`config.mk`:
```
export PLATFORM = asap7
export DESIGN_NAME = lsu_mem_master
export DESIGN_NICKNAME = d
export VERILOG_FILES = /design/src/rtl/lsu_pkg.sv /design/src/rtl/lsu_load_align.sv /design/src/rtl/lsu_mem_master.sv
export SDC_FILE = /design/constraint.sdc
export NUM_CORES = 1
export LEC_CHECK = 0
export BUFFER_PORTS_ARGS = -buffer_cell BUFx4_ASAP7_75t_R
export CORE_MARGIN = 1
export CORE_UTILIZATION = 50
export CORNER = WC
export DETAILED_ROUTE_END_ITERATION = 10
export PLACE_DENSITY = 0.8
export SLEW_MARGIN = 20
export SYNTH_ARGS = -nofsm -noshare
export SYNTH_HDL_FRONTEND = slang
export SYNTH_HIERARCHICAL = 1
export SYNTH_MINIMUM_KEEP_SIZE = 0
export SYNTH_SLANG_ARGS = --single-unit
```
`constraint.sdc`:
```
# times in ps, capacitances in fF
create_clock -name clk -period 970 [get_ports clk]
set_input_delay 97 -clock clk [delete_from_list [all_inputs] [get_ports clk]]
set_output_delay 97 -clock clk [all_outputs]
set_load 2 [all_outputs]
```
`src/rtl/lsu_pkg.sv`:
```
// Shared funct3 codes, FSM state type and request decode helpers for the LSU.
// Optional REQ-state timeout in lsu_mem_master is enabled by defining LSU_TIMEOUT_EN.
package lsu_pkg;

    localparam logic [2:0] F3_B  = 3'b000;
    localparam logic [2:0] F3_H  = 3'b001;
    localparam logic [2:0] F3_W  = 3'b010;
    localparam logic [2:0] F3_BU = 3'b100;
    localparam logic [2:0] F3_HU = 3'b101;

    typedef enum logic [1:0] {
        IDLE,
        REQ,
        RESP
    } lsu_state_t;

    function automatic logic legal(input logic we, input logic [2:0] f3);
        unique case (f3)
            F3_B, F3_H, F3_W: legal = 1'b1;
            F3_BU, F3_HU:     legal = !we;
            default:          legal = 1'b0;
        endcase
    endfunction

    function automatic logic misaligned(input logic [2:0] f3,
                                        input logic [1:0] off);
        unique case (f3)
            F3_H, F3_HU: misaligned = off[0];
            F3_W:        misaligned = |off;
            default:     misaligned = 1'b0;
        endcase
    endfunction

    function automatic logic [3:0] be_gen(input logic       we,
                                          input logic [2:0] f3,
                                          input logic [1:0] off);
        be_gen = 4'b1111;
        if (we) begin
            unique case (f3)
                F3_B:    be_gen = 4'b0001 << off;
                F3_H:    be_gen = 4'b0011 << off;
                default: be_gen = 4'b1111;
            endcase
        end
    endfunction

    function automatic logic [31:0] wdata_gen(input logic [2:0]  f3,
                                              input logic [31:0] d);
        unique case (f3)
            F3_B:    wdata_gen = {4{d[7:0]}};
            F3_H:    wdata_gen = {2{d[15:0]}};
            default: wdata_gen = d;
        endcase
    endfunction

endpackage

```
`src/rtl/lsu_load_align.sv`:
```
// Extracts the addressed byte/halfword from a memory word and
// sign- or zero-extends it according to funct3.
module lsu_load_align
    import lsu_pkg::*;
(
    input  logic [31:0] rdata,
    input  logic [1:0]  off,
    input  logic [2:0]  funct3,
    output logic [31:0] data
);

    logic [7:0]  b;
    logic [15:0] h;

    always_comb begin
        b = rdata[7:0];
        unique case (off)
            2'd0: b = rdata[7:0];
            2'd1: b = rdata[15:8];
            2'd2: b = rdata[23:16];
            2'd3: b = rdata[31:24];
        endcase
        h = off[1] ? rdata[31:16] : rdata[15:0];
    end

    always_comb begin
        data = rdata;
        unique case (funct3)
            F3_B:    data = {{24{b[7]}}, b};
            F3_BU:   data = {24'h0, b};
            F3_H:    data = {{16{h[15]}}, h};
            F3_HU:   data = {16'h0, h};
            default: data = rdata;
        endcase
    end

endmodule

```
`src/rtl/lsu_mem_master.sv`:
```
// Load/store initiator: decodes core ops into word req/ack memory cycles.
// Define LSU_TIMEOUT_EN to abort REQ after TIMEOUT_CYC cycles without mem_ack.
module lsu_mem_master
    import lsu_pkg::*;
#(
    parameter int TIMEOUT_CYC = 16
) (
    input  logic        clk,
    input  logic        reset,
    input  logic        req_valid,
    output logic        req_ready,
    input  logic        req_we,
    input  logic [2:0]  req_funct3,
    input  logic [31:0] req_addr,
    input  logic [31:0] req_wdata,
    output logic        rsp_valid,
    output logic [31:0] rsp_rdata,
    output logic        rsp_err,
    output logic        mem_req,
    output logic        mem_we,
    output logic [31:0] mem_addr,
    output logic [3:0]  mem_be,
    output logic [31:0] mem_wdata,
    input  logic        mem_ack,
    input  logic [31:0] mem_rdata
);

    lsu_state_t  state_q, state_d;
    logic        we_q;
    logic [2:0]  f3_q;
    logic [1:0]  off_q;
    logic [31:0] addr_q;
    logic [3:0]  be_q;
    logic [31:0] wdata_q;
    logic        err_q;
    logic [31:0] rdata_q;
    logic [31:0] ld_data;
    logic        accept;
    logic        bad;
    logic        tmo;

    assign accept = req_valid && (state_q == IDLE);
    assign bad    = !legal(req_we, req_funct3)
                  || misaligned(req_funct3, req_addr[1:0]);

`ifdef LSU_TIMEOUT_EN
    logic [7:0] cnt_q;

    always_ff @(posedge clk or posedge reset) begin
        if (reset) begin
            cnt_q <= 8'd0;
        end else if (state_q == REQ && !mem_ack) begin
            cnt_q <= cnt_q + 8'd1;
        end else begin
            cnt_q <= 8'd0;
        end
    end

    // cnt_q counts completed REQ cycles; this is the last allowed one
    assign tmo = (cnt_q == 8'(TIMEOUT_CYC - 1));
`else
    logic unused_timeout;

    assign unused_timeout = |TIMEOUT_CYC;
    assign tmo = 1'b0;
`endif

    lsu_load_align u_align (
        .rdata  (mem_rdata),
        .off    (off_q),
        .funct3 (f3_q),
        .data   (ld_data)
    );

    always_ff @(posedge clk or posedge reset) begin
        if (reset) begin
            state_q <= IDLE;
        end else begin
            state_q <= state_d;
        end
    end

    always_comb begin
        state_d = state_q;
        unique case (state_q)
            IDLE: begin
                if (accept) begin
                    state_d = bad ? RESP : REQ;
                end
            end
            REQ: begin
                if (mem_ack || tmo) begin
                    state_d = RESP;
                end
            end
            RESP:    state_d = IDLE;
            default: state_d = IDLE;
        endcase
    end

    always_ff @(posedge clk or posedge reset) begin
        if (reset) begin
            we_q    <= 1'b0;
            f3_q    <= 3'b000;
            off_q   <= 2'b00;
            addr_q  <= 32'h0;
            be_q    <= 4'h0;
            wdata_q <= 32'h0;
            err_q   <= 1'b0;
            rdata_q <= 32'h0;
        end else if (accept) begin
            we_q    <= req_we;
            f3_q    <= req_funct3;
            off_q   <= req_addr[1:0];
            addr_q  <= {req_addr[31:2], 2'b00};
            be_q    <= be_gen(req_we, req_funct3, req_addr[1:0]);
            wdata_q <= req_we ? wdata_gen(req_funct3, req_wdata) : 32'h0;
            err_q   <= bad;
            rdata_q <= 32'h0;
        end else if (state_q == REQ) begin
            if (mem_ack) begin
                err_q   <= 1'b0;
                rdata_q <= we_q ? 32'h0 : ld_data;
            end else if (tmo) begin
                err_q   <= 1'b1;
                rdata_q <= 32'h0;
            end
        end
    end

    // Decoded from state so reset drops mem_req without waiting for an edge
    assign req_ready = (state_q == IDLE);
    assign mem_req   = (state_q == REQ);
    assign mem_we    = mem_req & we_q;
    assign mem_addr  = mem_req ? addr_q : 32'h0;
    assign mem_be    = mem_req ? be_q : 4'h0;
    assign mem_wdata = mem_req ? wdata_q : 32'h0;
    assign rsp_valid = (state_q == RESP);
    assign rsp_rdata = rsp_valid ? rdata_q : 32'h0;
    assign rsp_err   = rsp_valid & err_q;

endmodule
```
`asap7_excerpts/config.mk`:
```
# From asap7/config.mk (excerpt)
# A value set with ?= is a default, which the design's own settings replace.
export DONT_USE_CELLS          = *x1p*_ASAP7* *xp*_ASAP7*
export DONT_USE_CELLS          += SDF* ICG*
export IO_PLACER_H             ?= M4
export IO_PLACER_V             ?= M5
export PLACE_DENSITY ?= 0.60
export MIN_ROUTING_LAYER       ?= M2
export MIN_CLK_ROUTING_LAYER   ?= M4
export MAX_ROUTING_LAYER       ?= M7
```
`asap7_excerpts/tech.lef`:
```
# From asap7/lef/asap7_tech_1x_201209.lef (excerpt)
LAYER M1
  TYPE ROUTING ;
  DIRECTION VERTICAL ;
  PITCH 0.036 ;
  WIDTH 0.018 ;
END M1
LAYER M2
  TYPE ROUTING ;
  DIRECTION HORIZONTAL ;
  WIDTH 0.018 ;
  PITCH 0.045 0.036 ;
END M2
LAYER M3
  TYPE ROUTING ;
  DIRECTION VERTICAL ;
  PITCH 0.036 ;
  WIDTH 0.018 ;
END M3
LAYER M4
  TYPE ROUTING ;
  DIRECTION HORIZONTAL ;
  PITCH 0.048 ;
  WIDTH 0.024 ;
END M4
LAYER M5
  TYPE ROUTING ;
  DIRECTION VERTICAL ;
  PITCH 0.048 ;
  WIDTH 0.024 ;
END M5
LAYER M6
  TYPE ROUTING ;
  DIRECTION HORIZONTAL ;
  PITCH 0.064 ;
  WIDTH 0.032 ;
END M6
LAYER M7
  TYPE ROUTING ;
  DIRECTION VERTICAL ;
  PITCH 0.064 ;
  WIDTH 0.032 ;
  TYPE ROUTING ;
  DIRECTION VERTICAL ;
END M7
# From asap7/lef/asap7sc7p5t_28_R_1x_220121a.lef (excerpt)
SITE asap7sc7p5t
  CLASS CORE ;
  SIZE 0.054 BY 0.270 ;
END asap7sc7p5t
```
`asap7_excerpts/setRC.tcl`:
```
# From asap7/setRC.tcl (excerpt)
# kohm/um and fF/um, for estimates until the routed wires are extracted.
set_layer_rc -layer M2 -resistance 4.62311E-02 -capacitance 1.84542E-01
set_layer_rc -layer M3 -resistance 3.63251E-02 -capacitance 1.53955E-01
set_layer_rc -layer M4 -resistance 2.03083E-02 -capacitance 1.89434E-01
set_layer_rc -layer M5 -resistance 1.93005E-02 -capacitance 1.71593E-01
set_layer_rc -layer M6 -resistance 1.18619E-02 -capacitance 1.76146E-01
set_layer_rc -layer M7 -resistance 1.25311E-02 -capacitance 1.47030E-01
set_wire_rc -signal -resistance 3.23151E-02 -capacitance 1.73323E-01
set_wire_rc -clock -resistance 5.13971E-02 -capacitance 1.44549E-01
```
`asap7_excerpts/cells.lib`:
```
/* Excerpt of the cell library that the flow read, with its values unchanged. It holds, for a
   selection of cell families, the type with the most total area after synthesis of the first run.
   Some cells of the worst setup path after synthesis of the first run are included. Delay tables
   are given for some arcs of that path. Units and nominal conditions, the same in each file, are
   given once. Everything else is left out. */
/* asap7/lib/NLDM/asap7sc7p5t_AO_RVT_SS_nldm_211120.lib.gz */
library (asap7sc7p5t_AO_RVT_SS_nldm_211120) {
  delay_model : table_lookup;
  capacitive_load_unit (1,ff);
  leakage_power_unit : "1pW";
  time_unit : "1ps";
  voltage_unit : "1V";
  nom_temperature : 100;
  nom_voltage : 0.63;
  operating_conditions (PVT_0P63V_100C) {
    process : 1;
    temperature : 100;
    voltage : 0.63;
  }
  cell (AO22x2_ASAP7_75t_R) {
    area : 0.1458;
    leakage_power () {
      value : 2634.74;
    }
    pin (Y) {
      direction : output;
      function : "(A1 * A2) + (B1 * B2)";
    }
    pin (A1) {
      direction : input;
      capacitance : 0.470834;
    }
    pin (A2) {
      direction : input;
      capacitance : 0.516788;
    }
    pin (B1) {
      direction : input;
      capacitance : 0.504317;
    }
    pin (B2) {
      direction : input;
      capacitance : 0.543511;
    }
  }
}
/* asap7/lib/NLDM/asap7sc7p5t_INVBUF_RVT_SS_nldm_220122.lib.gz */
library (asap7sc7p5t_INVBUF_RVT_SS_nldm_211120) {
  lu_table_template (delay_template_7x7_x1) {
    variable_1 : input_net_transition;
    variable_2 : total_output_net_capacitance;
  }
  cell (INVx1_ASAP7_75t_R) {
    area : 0.04374;
    pin (Y) {
      direction : output;
      function : "!A";
      timing () {
        related_pin : "A";
        timing_sense : negative_unate;
        timing_type : combinational;
        cell_rise (delay_template_7x7_x1) {
          index_1 ("5, 10, 20, 40, 80, 160, 320");
          index_2 ("0.72, 1.44, 2.88, 5.76, 11.52, 23.04, 46.08");
          values ( \
            "9.93603, 14.6233, 23.8787, 42.3144, 79.1168, 152.711, 299.817", \
            "11.7055, 16.4251, 25.6911, 44.1006, 80.8881, 154.471, 301.598", \
            "15.21, 20.0288, 29.3156, 47.7034, 84.4857, 158.116, 305.027", \
            "20.1677, 26.8262, 36.9058, 55.3468, 92.0173, 165.379, 312.396", \
            "26.7299, 36.0015, 49.924, 70.5385, 107.323, 180.453, 327.172", \
            "35.0102, 47.861, 67.3146, 96.2208, 137.845, 211.234, 357.597", \
            "45.5214, 63.2034, 89.6068, 130.32, 188.379, 272.288, 419.513" \
          );
        }
      }
    }
    pin (A) {
      direction : input;
      capacitance : 0.578766;
    }
  }
}
/* asap7/lib/NLDM/asap7sc7p5t_SEQ_RVT_SS_nldm_220123.lib */
library (asap7sc7p5t_SEQ_RVT_SS_nldm_220123) {
  lu_table_template (delay_template_7x7) {
    variable_1 : input_net_transition;
    variable_2 : total_output_net_capacitance;
  }
  cell (DFFASRHQNx1_ASAP7_75t_R) {
    area : 0.37908;
    leakage_power () {
      value : 4004.39;
    }
    pin (QN) {
      direction : output;
      function : "IQN";
      timing () {
        related_pin : "CLK";
        timing_sense : non_unate;
        timing_type : rising_edge;
        cell_fall (delay_template_7x7) {
          index_1 ("5, 10, 20, 40, 80, 160, 320");
          index_2 ("0.72, 1.44, 2.88, 5.76, 11.52, 23.04, 46.08");
          values ( \
            "80.3453, 89.6984, 103.894, 124.444, 157.11, 215.258, 327.35", \
            "82.1774, 91.5516, 105.75, 126.286, 158.988, 217.08, 329.112", \
            "85.879, 95.2297, 109.433, 129.978, 162.66, 220.817, 332.963", \
            "92.7843, 102.134, 116.347, 136.878, 169.595, 227.733, 339.94", \
            "103.8, 113.186, 127.4, 147.952, 180.674, 238.76, 350.848", \
            "119.48, 128.851, 143.06, 163.615, 196.357, 254.443, 366.515", \
            "141.763, 151.05, 165.217, 185.76, 218.484, 276.574, 388.898" \
          );
        }
      }
    }
    pin (CLK) {
      direction : input;
      capacitance : 0.433982;
    }
    pin (D) {
      direction : input;
      capacitance : 0.527811;
    }
    pin (RESETN) {
      direction : input;
      capacitance : 0.704025;
    }
    pin (SETN) {
      direction : input;
      capacitance : 1.02641;
    }
    ff (IQN,IQNN) {
      clear : "!SETN";
      clocked_on : "CLK";
      next_state : "!D";
      preset : "!RESETN";
    }
  }
}
/* asap7/lib/NLDM/asap7sc7p5t_SIMPLE_RVT_SS_nldm_211120.lib.gz */
library (asap7sc7p5t_SIMPLE_RVT_SS_nldm_211120) {
  lu_table_template (delay_template_7x7_x1) {
    variable_1 : input_net_transition;
    variable_2 : total_output_net_capacitance;
  }
  cell (AND3x1_ASAP7_75t_R) {
    area : 0.08748;
    leakage_power () {
      value : 1507.8;
    }
    pin (Y) {
      direction : output;
      function : "(A * B * C)";
    }
    pin (A) {
      direction : input;
      capacitance : 0.548668;
    }
    pin (B) {
      direction : input;
      capacitance : 0.511133;
    }
    pin (C) {
      direction : input;
      capacitance : 0.510343;
    }
  }
  cell (AND5x1_ASAP7_75t_R) {
    area : 0.11664;
    pin (Y) {
      direction : output;
      function : "(A * B * C * D * E)";
      timing () {
        related_pin : "D";
        timing_sense : positive_unate;
        timing_type : combinational;
        cell_rise (delay_template_7x7_x1) {
          index_1 ("5, 10, 20, 40, 80, 160, 320");
          index_2 ("5.76, 11.52, 23.04, 46.08, 92.16, 184.32, 368.64");
          values ( \
            "90.91, 128.674, 202.595, 349.888, 644.245, 1232.78, 2409.89", \
            "92.2063, 129.976, 203.894, 351.189, 645.547, 1234.26, 2411.19", \
            "94.3421, 132.114, 206.036, 353.329, 647.687, 1236.22, 2413.33", \
            "97.9564, 135.735, 209.671, 356.964, 651.338, 1239.91, 2416.98", \
            "104.178, 141.967, 215.909, 363.196, 657.557, 1246.3, 2423.2", \
            "114.341, 152.516, 226.56, 373.852, 668.272, 1256.77, 2433.87", \
            "129.3, 167.793, 242.268, 389.783, 684.155, 1272.64, 2449.82" \
          );
        }
      }
    }
    pin (A) {
      direction : input;
      capacitance : 0.481024;
    }
    pin (B) {
      direction : input;
      capacitance : 0.433086;
    }
    pin (C) {
      direction : input;
      capacitance : 0.431762;
    }
    pin (D) {
      direction : input;
      capacitance : 0.431474;
    }
    pin (E) {
      direction : input;
      capacitance : 0.469494;
    }
  }
}
```
# Cells and area after synthesis of the first run, for the excerpt's cell types
[synth_cell_usage]
columns = ["cell", "n", "total_area_um2"]
rows = [
  ["DFFASRHQNx1", 107, 40.562],
  ["AO22x2", 47, 6.853],
  ["AND3x1", 75, 6.561],
  ["INVx1", 79, 3.455],
  ["AND5x1", 1, 0.117],
  ["other types (32)", 364, 38.827],
  ["all cells", 673, 96.374],
]

# Worst setup path after synthesis of the first run, arc by arc
# Ideal clock, no wire load.
[synth_launch]
kind = "reg2reg"
launch_clock_arrival_ps = 0.0
[synth_arcs]
columns = ["cell", "pins", "edges", "input_slew_ps", "fanout", "load_cap_fF", "arc_delay_ps"]
rows = [
  ["DFFASRHQNx1", "CLK to QN", "rise to fall", 0.0, 1, 0.58, 76.7],
  ["INVx1", "A to Y", "fall to rise", 33.1, 3, 2.21, 29.7],
  ["BUFx6f", "A to Y", "rise to rise", 39.2, 10, 5.07, 35.3],
  ["AND2x4", "A to Y", "rise to rise", 19.0, 1, 0.53, 26.6],
  ["AO21x1", "B to Y", "rise to rise", 10.1, 3, 1.51, 26.9],
  ["AND3x1", "B to Y", "rise to rise", 29.5, 7, 3.17, 57.6],
  ["BUFx2", "A to Y", "rise to rise", 53.8, 10, 4.44, 50.8],
  ["AO221x1", "C to Y", "rise to rise", 38.0, 1, 0.43, 34.9],
  ["AND5x1", "D to Y", "rise to rise", 17.7, 1, 0.54, 59.6],
  ["OA21x2", "A2 to Y", "rise to rise", 23.7, 1, 0.53, 32.0],
]
[synth_capture]
arrival_ps = 430.0
required_ps = 935.8
path_slack_ps = 505.8

==> flow_summary.yaml, run 1 <==
run_status:
  status: "completed"
clock_network:
  clk_latency_ps: 98
  root_buffer: "BUFx4"
  cts.path.max_buffers: 2
  cts_made_buffers: 9
  clkSinkCount: 107
  cts_tree: "built"
  h-tree-depth: 3
  postCtsHoldBufs: 0
  cts_setup_buffers: 0
  path_clk_slew_ps: 47
  cts_resized: 0
sta:
  rsz0062_at_grt: "no"
  relSlewSlack_pct: 26.0
  hold_violations: 0
  period_share_pct: 75.7
  finalMaxSlewViolations: 0
  fmax_ghz: 1.36
  period_needed_ps: 734
  worstMarginPinSlew_ps: 237
  finalSetupTns_ps: 0
  setup_viol: 0
  fin_skew_ps: 7.87
synthesis:
  syn-cell-area_um2: 96.4
  synth_cell_type_count: 37
  synth_top_area_cell: "DFFASRHQNx1"
  yosysMostFrequentCell: "DFFASRHQNx1"
  yosysTopAreaCellShare_pct: 42.1
  yosys-top-cells-count: "DFFASRHQNx1 (107), INVx1 (79), AND3x1 (75), AO22x2 (47), OA21x2 (45)"
  ys_ff_latch: 107
  ys_seq_area_share_pct: 42.1
  synth-main-ff-cell: "DFFASRHQNx1"
  yosysWarnings: 33
  syn_area_per_cell_um2: 0.143
  synthCells: 673
  synthTopCellsByArea: "DFFASRHQNx1 (42%), AO22x2 (7.1%), AND3x1 (6.8%), OA21x2 (4.8%), INVx1 (3.6%)"
  async_reset_ff_share_pct: 100
route:
  drtIter0Drc: 269
  firstDrtPassIters: 4
  drc: 0
  vias_per_cell: 7.34
  wl_m3_um: 1080
  post_drt_wl_per_cell_um: 2.24
  ant_nets: 0
  wl_m2_um: 787
  vias: 7612
  wl_um: 2330
  wl_m4_um: 346
hold_path:
  hold_class: "in -> reg"
cells_and_area:
  n_fill_cell: 1069
  drive_gt1_share_pct: 43.7
  nets: 1034
  instances_no_fill: 1037
  multi_input_area_um2: 45.7
  syn_to_final_growth_pct: 25.4
  seqCellArea_um2: 40.6
  n_antenna_cell: 0
  utilization_pct: 63.5
global_routing:
  grt_pass1_vias: 6836
  grt_overflow: 0
  grt_use_total_pct: 11.2
  grt_max_degree: 55
  grt_pass1_wl_um: 3550
pwr:
  irDropWorstVdd_uv: 895
  p_per_area_nw_per_um2: 2550
  p_leak_nw: 1420
die:
  core-area_um2: 190
  initial_utilization_pct: 50.6
  num_rows: 51
  io_pins: 209
  die_h_um: 15.9
  die_w_um: 15.9
  die_area_um2: 252
setup_path:
  cp_max_fo: 36
  arrival_ps: 637
  crit_type: "reg -> out"
  crit_path_end_kind: "primary output"
  start_kind: "flip-flop"
  cp.required_ps: 873
place:
  dpl.hpwl_um: 1700
  portBuffers: 206
  place.gp.congestion: 0.598
  placedCellCount: 1021
flow_run:
  cap_violations: 0
## path summary, 6_finish.rpt
path,slack (ps),end,start,cells after the start
min in group asynchronous,40,addr_q[9]$_DFFE_PP0P_,reset,2
setup reg to reg,307,rdata_q[27]$_DFFE_PP0P_,state_q[1]$_DFFE_PP0P_,4
hold / removal,35,addr_q[13]$_DFFE_PP0P_,req_addr[13],2
setup / recovery,236,mem_addr[7],state_q[0]$_DFFE_PP0P_,5
hold reg to reg,86,be_q[0]$_DFFE_PP0P_,be_q[0]$_DFFE_PP0P_,1
max in group asynchronous,713,rdata_q[11]$_DFFE_PP0P_,reset,3
## stage by stage
step / power [W] / cell area, um2 / hold slack, ps / worst slack (ps)
floorplan: 0.000232 / 101 / 84.6 / 369
global placement: 0.000255 / 119 / 87.1 / 334
detailed placement: 0.000257 / 119 / 87.7 / 328
CTS: 0.000308 / 121 / 32.9 / 245
global route: 0.000319 / 121 / 27.7 / 208
finish: 0.000308 / 121 / 35.5 / 236
## registers in the layout, indices dropped and copies added (netlist names)
register,flops
rdata_q,32
addr_q,30
wdata_q,32
err_q,1
f3_q,3
off_q,2
state_q,2
we_q,1
be_q,4
## worst max-delay path, cell delays in order, from the launching register on
cell         delay (ps)
DFFASRHQNx1         100
INVx2                71
NAND2x2             129
BUFx2               121
NOR2x1               39
BUFx4                51
## metal layers
metal | global-route usage, % | part of all wire [%]
M4 | 4.94 | 15
M6 | 0 | 0
M5 | 3.42 | 4.9
M7 | 0 | 0
M2 | 25.6 | 34
M3 | 21.1 | 46
## area by class of cell
type / instances / area share, %
multi-input combinational: 408 / 37.8
inverter: 82 / 3.04
clock buffer: 13 / 1.09
tie: 109 / 3.95
clock inverter: 3 / 0.229
timing repair buffer: 213 / 17.9
tap: 102 / 2.46
sequential: 107 / 33.6
## logic make-up after synthesis
family / after synthesis / share of synthesized area [%]
DFF: 107 / 42.1
AOI/OAI and AO/OA: 213 / 29.1
other: 2 / 0.0908
and+or+nand+nor: 195 / 18.3
buffers and inverters: 156 / 10.4
## placed cells by master (no fill, tap or decap), types with 14 or more instances in the layout
master	Yosys	final
AND2x2	22	22
AND3x1	75	75
AO21x1	34	34
AO221x1	18	18
AO22x2	47	47
BUFx4	0	215
DFFASRHQNx1	107	107
INVx1	79	78
NAND2x1	35	35
NOR2x1	37	37
OA21x2	45	45
OA22x2	14	14
OR2x2	14	14
TIEHIx1	1	107
## report_power, final
part	switching, W	internal [W]	total, W
clock	0.0000338	0.0000196	0.0000535
combinational	0.0000678	0.0000657	0.000135
sequential	0.0000120	0.000108	0.000120
No activity file was read; power rests on OpenSTA's default activity.
==> run 2, diff against run 1 <==
Settings changed: CORE_UTILIZATION 50 to 49, PLACE_DENSITY 0.8 to 0.82.
Clock period 970 ps to 650 ps, I/O delays scaled along.
==> flow_summary.yaml, run 2 (synthesis gave the netlist of run 1 again) <==
pwr:
  irDropWorstVdd_uv: 1680
  p_int_w: 0.000289
  power.switching_w: 0.000180
  p_comb_share_pct: 43.4
  switching_share_pct: 38.2
  p_per_area_nw_per_um2: 3790
  clkPwrFrac_pct: 18.4
  seqPwrFrac_pct: 38.1
  p_leak_nw: 1460
global_routing:
  grt_pass1_vias: 6989
  grt_max_degree: 104
  grt_overflow: 0
  grt_pass1_wl_um: 3620
  grt_use_total_pct: 10.9
setup_path:
  cp_slowest_cell: "DFFASRHQNx1"
  cp.required_ps: 585
  arrival_ps: 520
  crit_path_start: "state_q[0]$_DFFE_PP0P_"
  reg2reg_depth: 7
  cp_max_fo: 33
  slowest_delay_ps: 152
  regToRegStartpoint: "off_q[1]$_DFFE_PP0P_"
  crit_type: "reg -> out"
  cp_num_buf_inv: 3
  start_kind: "flip-flop"
  cp_top_family: "buffers and inverters"
  crit_path_end_kind: "primary output"
  crit_cells: 4
  crit_chain: "INVx2 > BUFx2 > AND3x1 > BUFx4"
route:
  vias_per_cell: 7.14
  wl_um: 2350
  wl_m3_um: 1120
  drtIter0Drc: 308
  ant_nets: 0
  wl_m4_um: 280
  top_layer: "M5"
  wl_m2_um: 840
  vias: 7640
  post_drt_wl_per_cell_um: 2.19
  drc: 0
  firstDrtPassIters: 5
sta:
  setup_viol: 0
  finalSetupTns_ps: 0
  relSlewSlack_pct: 24.1
  fmax_ghz: 1.71
  rsz0062_at_grt: "no"
  hold_violations: 0
  fin_skew_ps: 7.89
  whs_ps: 13.0
  period_share_pct: 90.0
  finalMaxSlewViolations: 0
  period_needed_ps: 585
  worstMarginPinSlew_ps: 243
die:
  core-area_um2: 193
  die_w_um: 16.0
  die_h_um: 16.0
  die_area_um2: 257
  io_pins: 209
  initial_utilization_pct: 50.0
  num_rows: 51
place:
  portBuffers: 206
  placement.cell_area_um2: 120
  place.gp.congestion: 0.609
  placedCellCount: 1024
  dpl.hpwl_um: 1690
cells_and_area:
  instances_no_fill: 1070
  reg.largest.list: "rdata_q x32, wdata_q x32, addr_q x30"
  final_common_cell: "BUFx4"
  final_cell_mix: "BUFx4 (215), DFFASRHQNx1 (107), TIEHIx1 (107)"
  drive_gt1_share_pct: 45.7
  n_fill_cell: 1032
  nets: 1067
  n_antenna_cell: 0
  syn_to_final_growth_pct: 28.6
  postLayoutCellArea_um2: 124
clock_network:
  cts_resized: 0
  h-tree-depth: 3
  path_clk_slew_ps: 52
  clk_latency_ps: 101
  cts_made_buffers: 9
  cts_tree: "built"
  cts_setup_buffers: 0
  cts.path.max_buffers: 2
  clkSinkCount: 107
  root_buffer: "BUFx4"
run_status:
  status: "completed"
hold_path:
  hold_class: "in -> async"
flow_run:
  cap_violations: 0
[run 2: area by class of cell]
cell class | count | area (um2) | share of cell area (%)
clock inverter | 7 | 1.22 | 0.988
multi-input combinational | 408 | 45.7 | 36.9
sequential | 107 | 40.6 | 32.7
tap | 102 | 2.97 | 2.40
timing repair buffer | 246 | 24.1 | 19.5
inverter | 82 | 3.67 | 2.97
clock buffer | 9 | 0.919 | 0.741
tie | 109 | 4.77 | 3.85
[run 2: metrics by stage]
step           setup WS [ps]  utilization, %  total power [W]
3_5_place_dp             148            62.1         0.000383
2_1_floorplan           81.5               -         0.000346
4_1_cts                 72.3            64.3         0.000470
3_3_place_gp             163            62.1         0.000381
5_1_grt                 44.8            64.3         0.000487
6_report                64.9            64.3         0.000470
[run 2: metal layers]
layer,track usage (%),vias up
M5,3.97,0
M1,-,2807
M2,25.2,4113
M6,0,0
M4,3.63,120
M3,20.7,600
M7,0,-
[run 2: timing repair]
action                                  CTS  global route
hold endpoints to repair                 30             0
hold buffers                             30             0
endpoints found under the setup margin    0             0
[run 2: path summary, 6_finish.rpt]
check,slack (ps),endpoint
max in group asynchronous,433,wdata_q[22]$_DFFE_PP0P_
min,13,rdata_q[3]$_DFFE_PP0P_
max,65,mem_wdata[2]
min in group clk,20,we_q$_DFFE_PP0P_
max reg2reg,137,rdata_q[28]$_DFFE_PP0P_
min reg2reg,86,be_q[0]$_DFFE_PP0P_
[run 2: power groups by stage]
stage | clock network (W) | registers (W) | logic (W)
after floorplan | 0 | 0.000181 | 0.000165
after global placement | 0 | 0.000182 | 0.000199
after detailed placement | 0 | 0.000183 | 0.000200
after CTS | 0.0000872 | 0.000179 | 0.000203
after global routing | 0.0000919 | 0.000181 | 0.000214
final | 0.0000867 | 0.000179 | 0.000204
==> run 3, diff against run 2 <==
Settings changed: REMOVE_ABC_BUFFERS set to 1.
==> flow_summary.yaml, run 3 (synthesis gave the netlist of run 1 again) <==
route:
  drc: 0
  vias_per_cell: 7.17
  wl_um: 2250
  firstDrtPassIters: 5
  vias: 7596
  drtIter0Drc: 314
  post_drt_wl_per_cell_um: 2.13
  ant_nets: 0
cells_and_area:
  drive_gt1_share_pct: 45.0
  final_cell_mix: "BUFx4 (215), DFFASRHQNx1 (107), TIEHIx1 (107)"
  n_antenna_cell: 0
  nets: 1057
  syn_to_final_growth_pct: 27.8
  instances_no_fill: 1059
  reg.largest.list: "rdata_q x32, wdata_q x32, addr_q x30"
  final_common_cell: "BUFx4"
setup_path:
  cp.required_ps: 585
  r2r-end: "rdata_q[28]$_DFFE_PP0P_"
  reg2reg_depth: 7
  crit_chain: "INVx2 > BUFx2 > AND3x1 > BUFx4"
  cp_max_fo: 35
  cp_num_buf_inv: 3
  regToRegStartpoint: "off_q[1]$_DFFE_PP0P_"
  crit_type: "reg -> out"
  crit_path_end_kind: "primary output"
  start_kind: "flip-flop"
  arrival_ps: 512
  reg2reg_setup_slack_ps: 133
  slowest_delay_ps: 157
  cp_slowest_cell: "DFFASRHQNx1"
  cp_top_family: "buffers and inverters"
global_routing:
  grt_pass1_vias: 6852
  grt_max_degree: 104
  grt_overflow: 0
  grt_use_total_pct: 10.4
  grt_pass1_wl_um: 3480
sta:
  setup_viol: 0
  period_needed_ps: 577
  setup_slack_ps: 72.8
  rsz0062_at_grt: "no"
  fmax_ghz: 1.73
  worstMarginPinSlew_ps: 224
  fin_skew_ps: 7.42
  hold_violations: 0
  relSlewSlack_pct: 30.0
  period_share_pct: 88.8
  finalSetupTns_ps: 0
  finalMaxSlewViolations: 0
flow_run:
  cap_violations: 0
place:
  placedCellCount: 1024
  dpl_worst_slack_ps: 143
  portBuffers: 206
  place.gp.congestion: 0.567
  dpl.hpwl_um: 1570
pwr:
  p_per_area_nw_per_um2: 3750
  irDropWorstVdd_uv: 1540
  p_leak_nw: 1460
clock_network:
  h-tree-depth: 3
  cts_made_buffers: 9
  cts_resized: 0
  clk_latency_ps: 97
  cts.path.max_buffers: 2
  cts_tree: "built"
  root_buffer: "BUFx4"
  cts_setup_buffers: 0
  postCtsHoldBufs: 0
  clkSinkCount: 107
  path_clk_slew_ps: 45
hold_path:
  min_to: "addr_q[9]$_DFFE_PP0P_"
  min_path_cells: 2
  min_from: "req_addr[9]"
  hold_class: "in -> reg"
die:
  io_pins: 209
  die_area_um2: 257
  core-area_um2: 193
  initial_utilization_pct: 50.0
  die_w_um: 16.0
  die_h_um: 16.0
  num_rows: 51
run_status:
  status: "completed"
==> run 3: cell types whose count changed in the layout (fill, tap and decap cells not counted), sizes merged <==
| cell | change |
|---|---|
| BUF | -8 |
| INV | -1 |
| CKINVDC | -2 |
==> run 3: power by group <==
group / total (W) / switching [W] / internal (W) / leakage, nW
clock network: 0.0000766 / 0.0000493 / 0.0000272 / 24.0
registers: 0.000179 / 0.0000174 / 0.000161 / 240
logic: 0.000206 / 0.000102 / 0.000103 / 1200
total: 0.000461 / 0.000168 / 0.000291 / 1460
==> run 3: metal layers <==
layer	up-vias	GRT usage (%)	wire length, um
M4	156	3.87	267
M7	-	0	0
M1	2786	-	-
M2	4045	23.9	791
M6	0	0	0
M3	607	19.0	1040
M5	2	4.71	148
==> run 3: metrics by stage <==
step | cell area, um2 | hold slack [ps] | power (W) | util, %
2_1_floorplan | 94.6 | 79.8 | 0.000327 | -
3_3_place_gp | 120 | 87.5 | 0.000381 | 62.1
3_5_place_dp | 120 | 89.6 | 0.000383 | 62.1
4_1_cts | 121 | 2.69 | 0.000456 | 62.9
5_1_grt | 123 | 0.0212 | 0.000478 | 64.0
6_report | 123 | 7.74 | 0.000461 | 64.0
==> run 3: layout make-up <==
class | instances | area [um2]
Clock buffer | 11 | 1.17
Clock inverter | 4 | 0.321
Fill cell | 1009 | 69.4
Inverter | 82 | 3.67
Multi-Input combinational cell | 408 | 45.7
Sequential cell | 107 | 40.6
Tap cell | 102 | 2.97
Tie cell | 109 | 4.77
Timing Repair Buffer | 236 | 24.0
==> run 3: worst max path at each step <==
stage	startpoint	endpoint	slack, ps	depth (start not counted)
finish	state_q[1]$_DFFE_PP0P_	rsp_rdata[16]	73	4
global route	state_q[1]$_DFFE_PP0P_	rsp_rdata[16]	51	4
CTS	state_q[1]$_DFFE_PP0P_	rsp_rdata[16]	73	4
detailed placement	off_q[1]$_DFFE_PP0P_	rdata_q[28]$_DFFE_PP0P_	143	7
global placement	off_q[1]$_DFFE_PP0P_	rdata_q[28]$_DFFE_PP0P_	152	7
floorplan	state_q[0]$_DFFE_PP0P_	err_q$_DFFE_PP0P_	-174	3
==> run 3: worst register-to-register path, delay by kind of cell, from the launching register on <==
family | cells | stage delay, ps
buffers and inverters | 1 | 66
AND/OR/NAND/NOR | 3 | 208
AO/OA/AOI/OAI | 3 | 125
flip-flops | 1 | 92
